**src/rtl/misr_sig_unload.sv**
```systemverilog
// Gates the upstream MISR for a programmed window, captures and checks the signature, then
// unloads it LSB-first over valid/ready. Define MISR_SIG_PARITY_EN to append an even-parity bit.
module misr_sig_unload #(
  parameter int unsigned SIG_W = 32,
  parameter int unsigned CNT_W = 16
) (
  input  logic             CK,
  input  logic             RESET,
  input  logic             start,
  input  logic [CNT_W-1:0] win_len,
  input  logic [SIG_W-1:0] golden,
  input  logic [SIG_W-1:0] sig_in,
  output logic             misr_clr,
  output logic             misr_en,
  output logic             busy,
  output logic             done,
  output logic             pass,
  output logic             ser_out,
  output logic             ser_valid,
  input  logic             ser_ready
);

`ifdef MISR_SIG_PARITY_EN
  localparam int unsigned UnloadLen = SIG_W + 1;
`else
  localparam int unsigned UnloadLen = SIG_W;
`endif
  localparam int unsigned BitW = $clog2(UnloadLen + 1);
  localparam logic [BitW-1:0] LastBit = BitW'(UnloadLen - 1);

  typedef enum logic [2:0] {
    StIdle, StClear, StRun, StCapture, StCompare, StUnload
  } state_e;

  state_e                 state_q;
  logic [CNT_W-1:0]       win_q;
  logic [CNT_W-1:0]       cnt_q;
  logic [SIG_W-1:0]       gold_q;
  logic [UnloadLen-1:0]   shift_q;
  logic [BitW-1:0]        bit_q;

  always_ff @(posedge CK) begin
    if (RESET) begin
      state_q   <= StIdle;
      win_q     <= '0;
      cnt_q     <= '0;
      gold_q    <= '0;
      shift_q   <= '0;
      bit_q     <= '0;
      misr_clr  <= 1'b0;
      misr_en   <= 1'b0;
      busy      <= 1'b0;
      done      <= 1'b0;
      pass      <= 1'b0;
      ser_out   <= 1'b0;
      ser_valid <= 1'b0;
    end else begin
      done <= 1'b0;
      unique case (state_q)
        StIdle: begin
          if (start) begin
            win_q    <= win_len;
            gold_q   <= golden;
            pass     <= 1'b0;
            misr_clr <= 1'b1;
            busy     <= 1'b1;
            state_q  <= StClear;
          end
        end
        StClear: begin
          misr_clr <= 1'b0;
          if (win_q != '0) begin
            cnt_q   <= win_q;
            misr_en <= 1'b1;
            state_q <= StRun;
          end else begin
            // Zero-length window captures the freshly cleared MISR.
            state_q <= StCapture;
          end
        end
        StRun: begin
          if (cnt_q == CNT_W'(1)) begin
            misr_en <= 1'b0;
            state_q <= StCapture;
          end else begin
            cnt_q <= cnt_q - 1'b1;
          end
        end
        StCapture: begin
`ifdef MISR_SIG_PARITY_EN
          shift_q <= {^sig_in, sig_in};
`else
          shift_q <= sig_in;
`endif
          state_q <= StCompare;
        end
        StCompare: begin
          pass      <= (shift_q[SIG_W-1:0] == gold_q);
          bit_q     <= '0;
          ser_out   <= shift_q[0];
          ser_valid <= 1'b1;
          state_q   <= StUnload;
        end
        StUnload: begin
          if (ser_ready) begin
            if (bit_q == LastBit) begin
              ser_valid <= 1'b0;
              ser_out   <= 1'b0;
              done      <= 1'b1;
              busy      <= 1'b0;
              state_q   <= StIdle;
            end else begin
              shift_q <= shift_q >> 1;
              ser_out <= shift_q[1];
              bit_q   <= bit_q + 1'b1;
            end
          end
        end
        default: state_q <= StIdle;
      endcase
    end
  end

endmodule

```
**config.mk**
```make
export PLATFORM = asap7
export DESIGN_NAME = misr_sig_unload
export DESIGN_NICKNAME = d
export VERILOG_FILES = /design/src/rtl/misr_sig_unload.sv
export SDC_FILE = /design/constraint.sdc
export NUM_CORES = 1
export LEC_CHECK = 0
export CAP_MARGIN = 0
export CORE_ASPECT_RATIO = 1.75
export CORE_MARGIN = 1
export CORE_UTILIZATION = 63
export CORNER = BC
export CTS_CLUSTER_SIZE = 25
export DETAILED_ROUTE_END_ITERATION = 12
export DONT_BUFFER_PORTS = 1
export PLACE_DENSITY = 0.81
export SLEW_MARGIN = 25
export SYNTH_ARGS = -nofsm -noshare
export SYNTH_HDL_FRONTEND = slang
export SYNTH_SLANG_ARGS = --single-unit
```
**constraint.sdc**
```tcl
# times in ps, capacitances in fF
create_clock -name CK -period 284 [get_ports CK]
set_input_delay 42.6 -clock CK [delete_from_list [all_inputs] [get_ports CK]]
set_output_delay 42.6 -clock CK [all_outputs]
set_load 0.5 [all_outputs]
```
# [Yosys cells after proc, flatten, opt, wreduce, memory -nomap -nowiden]
# Index checks and enable logic that the tools add are counted.
[totals] rom_bits=0 mem_bits_rw=0 latch_bits=0 n_memories=0 inputBits=84 reg_bits=112 wordCells=82
[classes] shift=0 muxes=30 mul=0 n_addsub=2 div=0 n_reduce_logical=20 eq_ne=15 bitwise=2 order_cmp=0
[ops] cell="32-bit 2-to-1 mux" count=2
[ops] cell="32-bit one-hot mux with 2 select lines" count=1
[ops] cell="32-bit == test" count=1
[ops] cell="16-bit 2-to-1 mux" count=2
[ops] cell="16-bit one-hot mux with 2 select lines" count=1
[ops] cell="3-bit one-hot mux with 6 select lines" count=1
[ops] cell="16-bit by 1-bit == test with 1-bit output, second input constant" count=1
[ops] cell="16-bit nonzero test" count=1
[ops] cell="16-bit by 1-bit subtractor with 16-bit output, second input constant" count=1
[ops] cell="3-bit AND reduction" count=5
[ops] cell="2-bit inequality test, second input constant" count=7
[ops] cell="3-bit 2-to-1 mux" count=4
[ops] cell="6-bit 2-to-1 mux" count=2
[ops] cell="1-bit one-hot mux with 2 select lines" count=6
[ops] cell="6-bit one-hot mux with 2 select lines" count=1
[ops] cell="2-bit nonzero test" count=6
[ops] cell="1-bit 2-to-1 mux" count=10
[ops] cell="2-bit AND reduction" count=4
[ops] cell="4-bit AND reduction" count=2
[ops] cell="6-bit by 1-bit adder with 6-bit output, second input constant" count=1
[ops] cell="3-bit by 2-bit == test with 1-bit output, second input constant" count=2
[ops] cell="3-bit == test, second input constant" count=2
[ops] cell="6-bit by 5-bit == test with 1-bit output, second input constant" count=1
[ops] cell="3-bit by 1-bit == test with 1-bit output, second input constant" count=1
[ops] cell="other kinds (3)" count=4

# [Logic depth before layout (Yosys ltp)]
[depth] word_depth=4 depth_mapped=7 depth_no_buf=5

# [Worst setup path before layout]
# OpenSTA, ideal clock, no wires.
[synth_path] kind="flip-flop to flip-flop" startpoint="register bit_q[0]" endpoint="register shift_q[16]" required_ps=268.8 slack_ps=70.3 path_stages_with_launch=8 setup_time_ps=15.2 arrival_ps=198.5 path_buffers=2 cell_sequence="DFFHQNx1 > OR2x2 > OR5x1 > BUFx6f > AO21x2 > NAND2x2 > BUFx4f > OA211x2"
[synth_between] elab_chain_len=3
[synth_lines] item="start, declared" line_no="40" rtl="logic [BitW-1:0] bit_q;"
[synth_lines] item="start signal, assigned" line_no="115" rtl="bit_q <= bit_q + 1'b1;"
[synth_lines] item="6-bit by 5-bit == test with 1-bit output" line_no="106" rtl="if (bit_q == LastBit) begin"
[synth_lines] item="2-bit inequality test (no source line)"
[synth_lines] item="3-bit AND reduction (no source line)"
[synth_lines] item="end signal, assigned" line_no="93" rtl="shift_q <= sig_in;"
[synth_lines] item="end signal, assigned" line_no="113" rtl="shift_q <= shift_q >> 1;"
[synth_lines] item="end, declared" line_no="39" rtl="logic [UnloadLen-1:0] shift_q;"
# Every way passes these cells.
# A chain may end at the register's enable or synchronous reset.

# [Worst setup path after layout]
[layout_path] startpoint="register state_q[1]" endpoint="register shift_q[9]"
[layout_between] elab_chain_len=3 elab_cells_between_ends=7
[layout_lines] item="start, declared" line_no="35" rtl="state_e state_q;"
[layout_lines] item="start signal, assigned" line_no="44" rtl="state_q <= StIdle;"
[layout_lines] item="start signal, assigned" line_no="67" rtl="state_q <= StClear;"
[layout_lines] item="start signal, assigned" line_no="75" rtl="state_q <= StRun;"
[layout_lines] item="3-bit == test / 3-bit by 2-bit == test with 1-bit output (equally long branches)" line_no="59" rtl="unique case (state_q)"
[layout_lines] item="2-bit inequality test (no source line) / 2-bit nonzero test (equally long branches)"
[layout_lines] item="3-bit AND reduction (no source line)"
# Parallel ways exist; a longest one is shown, timed or not.

==> results.md <==
| Item | This run | Unit |
| --- | --- | --- |
| Result of the run | completed | - |
| Starting utilization of the core area | 64.5 | % |
| Crit path max fanout | 32 | - |
| Number of nets produced by synthesis | 729 | - |
| Via count of the first global-routing pass | 5858 | - |
| Kind of cell adding the most delay to the critical path | simple AND/OR/NAND/NOR gates | - |
| Clock share of power | 22.1 | % |
| Slew of the pin with the lowest slew margin | 91.5 | ps |
| Synthesized instance count | 645 | - |
| Most common cell after layout, fill and taps aside | DFFHQNx1_ASAP7_75t_R | - |
| Achievable clock frequency | 3790 | MHz |
| Maximum number of pins on one net before global-route repair | 51 | - |
| Unique cell type count in the Yosys netlist | 38 | - |
| Switching part of the total | 33.1 | % |
| Parity-gate share of the synthesized area counting xor and xnor cells | 5.26 | % |
| M3 Wirelength | 1030 | um |
| Clock skew | 5.41 | ps |
| Number of synthesized register bits | 112 | - |
| Category of the worst setup path launch point | register | - |
| Fraction of layout cells with a size suffix above 1 | 36.4 | % |
| Post-route insts no fill | 788 | - |
| Crit end category | register | - |
| Class of the worst hold path | input port to register | - |
| Adder-cell share of the synthesized area | 0 | % |
| Synth warn | 1 | - |
| Area fraction in and, or, nand and nor cells after synthesis | 19.0 | % |
| Critical Path, Cell by Cell | AND3x4, NAND2x1, NAND2x2, OA211x2 | - |
| Cell with the biggest individual delay on the critical path | DFFHQNx1_ASAP7_75t_R | - |
| DRC violation count after routing | 0 | - |
| Crit-path max cell delay | 61 | ps |
| Cell at the root of the clock tree | BUFx4_ASAP7_75t_R | - |
| Sum of routed wire length over all layers | 1850 | um |
| Die ar. | 188 | sq um |
| Period Utilization, post-route | 92.9 | % |
| Detail Route M4 WL | 154 | um |
| Unrepaired setup endpoints after global routing | no | - |
| WL/cell | 2.34 | um |
| Number of primary I/O pins | 91 | - |
| Arrival time reported for the critical path endpoint | 306 | ps |
| PortBufs | 0 | - |
| H-tree level count | 3 | - |
| Post-layout minimum cycle time | 264 | ps |
| Cell-internal power | 1060 | uW |
| Final Hold Fails | 0 | - |
| Num CTS Buffers | 9 | - |
| CTS tree | done | - |
| Seq/Total Area, Yosys | 38.3 | % |
| Max Buffers Root-to-Sink | 2 | - |
| Area Growth Syn to Fin | 7.77 | % |
| Number of diodes | 0 | - |
| Global-route usage over all layers | 12.1 | % |
| Number of nets with antenna violations after routing | 0 | - |
| Most common flop cell mapped by yosys | DFFHQNx1_ASAP7_75t_R | - |
| Combinational cell fraction of total power | 29.7 | % |
| Total routed wire length on the M2 layer | 545 | um |
| Share of async-settable or async-resettable flops after synthesis | 0 | % |
| Kind of critical path | register to register | - |
| Sum of negative setup slack | 0 | ps |
| Data required time at the worst endpoint | 326 | ps |
| Global route overflow | 0 | - |
| Number of iterations in the first detailed-routing pass | 4 | - |
| Total core area | 132 | sq um |
| Power dissipated by switching net loads | 524 | uW |
| Nets@finish | 755 | - |
| Post-synth design cell area | 85.4 | sq um |
| HPWL after detailed placement | 1350 | um |
| Fraction of the mapped netlist area in compound gates | 29.3 | % |
| Post-synthesis average cell area | 0.132 | sq um |
| Number of buffers and inverters on the critical path | 0 | - |
| Slew HR | 71.4 | % |
| Register clock-pin slew on the reported worst setup and hold paths | 27 | ps |
| First-pass GRT wire length | 2850 | um |
| Uppermost signal routing layer after detailed routing | M5 | - |
| Main combinational cell family by area after synthesis | compound AO/OA/AOI/OAI gates | - |
| Power density over the cells | 17200 | mW/mm^2 |
| Clock sink count | 112 | - |
| Weighted congestion at the end of routability-driven global placement | 0.581 | - |
| Share of total power in sequential cells | 48.2 | % |
| Count of endpoints failing setup in the final report | 0 | - |
| Leakage power | 0.0564 | uW |
| Number of slew-limit violations in the final report | 0 | - |
| Count of maximum capacitance violations | 0 | - |
| Total instance count after detailed placement | 720 | - |
| Number of standard-cell rows in the floorplan | 56 | - |
| Horizontal die dimension | 10.8 | um |
| DR vias/cell | 7.60 | - |
| Commonest cells after routing, fill and taps aside | DFFHQNx1_ASAP7_75t_R, OA211x2_ASAP7_75t_R, AO21x1_ASAP7_75t_R, NAND2x1_ASAP7_75t_R, INVx1_ASAP7_75t_R | - |
| Die Span Y | 17.4 | um |
| Maximum resistive drop on vdd | 4.90 | mV |
| Violation count after the first detailed-routing iteration | 150 | - |
| Detailed-route via count | 5989 | - |
| Later-pin clock latency in the skew report | 53 | ps |
power by group through the flow:
| stage | clock network (uW) | registers (uW) | logic [uW] |
|---|---|---|---|
| floorplan | 0 | 771 | 426 |
| global placement | 0 | 786 | 438 |
| detailed placement | 0 | 787 | 444 |
| CTS | 348 | 763 | 466 |
| global route | 365 | 767 | 486 |
| finish | 350 | 763 | 470 |
state kept, by name, indices dropped and copies added, names as in the netlist:
register	cells
cnt_q	16
pass	1
win_q	16
misr_en	1
state_q	3
bit_q	6
ser_valid	1
busy	1
gold_q	32
misr_clr	1
ser_out	1
done	1
shift_q	32
metal layers:
layer / vias up / global-route usage, %
M4: 93 / 3.67
M5: 0 / 5.30
M3: 362 / 28.0
M2: 3194 / 21.2
M7: - / 0
M6: 0 / 0
M1: 2340 / -
through the flow:
stage                     power, uW  cell area [sq um]  worst slack [ps]  hold WS (ps)  utilization [%]
after floorplan                1200               85.4              70.3          38.9                -
after global placement         1220               85.8              36.0          39.8             64.9
after detailed placement       1230               85.8              31.8          40.5             64.9
after CTS                      1580               92.0              31.7          1.82             69.6
after global routing           1620               92.0              17.8         0.872             69.6
final                          1580               92.0              20.3          3.36             69.6
area by class of cell:
class | instances | area, sq um
multi-input combinational | 422 | 45.7
fill | 632 | 40.3
sequential | 112 | 32.7
timing repair buffer | 67 | 5.34
tap | 112 | 3.27
inverter | 59 | 2.61
clock inverter | 6 | 1.27
clock buffer | 10 | 1.15
synth_stat cells, drive strengths merged (6+ instances only):
| cell | number | area, sq um |
|---|---|---|
| NAND2 | 64 | 5.72 |
| NOR2 | 15 | 1.31 |
| AND5 | 7 | 0.816 |
| OA211 | 78 | 9.10 |
| AO32 | 11 | 1.28 |
| AND3 | 15 | 1.43 |
| OR4 | 10 | 1.04 |
| AND4 | 17 | 1.79 |
| INV | 59 | 2.61 |
| OA21 | 7 | 0.714 |
| AND2 | 32 | 2.80 |
| AO21 | 76 | 6.66 |
| BUF | 52 | 4.40 |
| AOI21 | 13 | 1.52 |
| OR3 | 7 | 0.612 |
| AOI221 | 6 | 1.22 |
| XOR2 | 28 | 4.49 |
| DFFHQN | 112 | 32.7 |
| AOI211 | 11 | 1.92 |
final timing paths:
path	startpoint	slack, ps	cells past startpoint	endpoint
setup / recovery	state_q[1]	20	4	shift_q[9]
hold / removal	ser_ready	3	2	busy
setup reg to reg	state_q[1]	20	4	shift_q[9]
hold reg to reg	misr_clr	42	1	misr_clr
timing repair:
action | CTS | global route
setup buffers | 0 | 0
hold buffers | 52 | 0
resized for setup | 0 | 0
hold endpoints to repair | 70 | 0
logic make-up after synthesis:
family / count (synthesis)
AO/OA/AOI/OAI: 220
XOR/XNOR: 28
buffers and inverters: 111
flip-flops: 112
AND/OR/NAND/NOR: 174
Power figures use the tool's default switching activity.
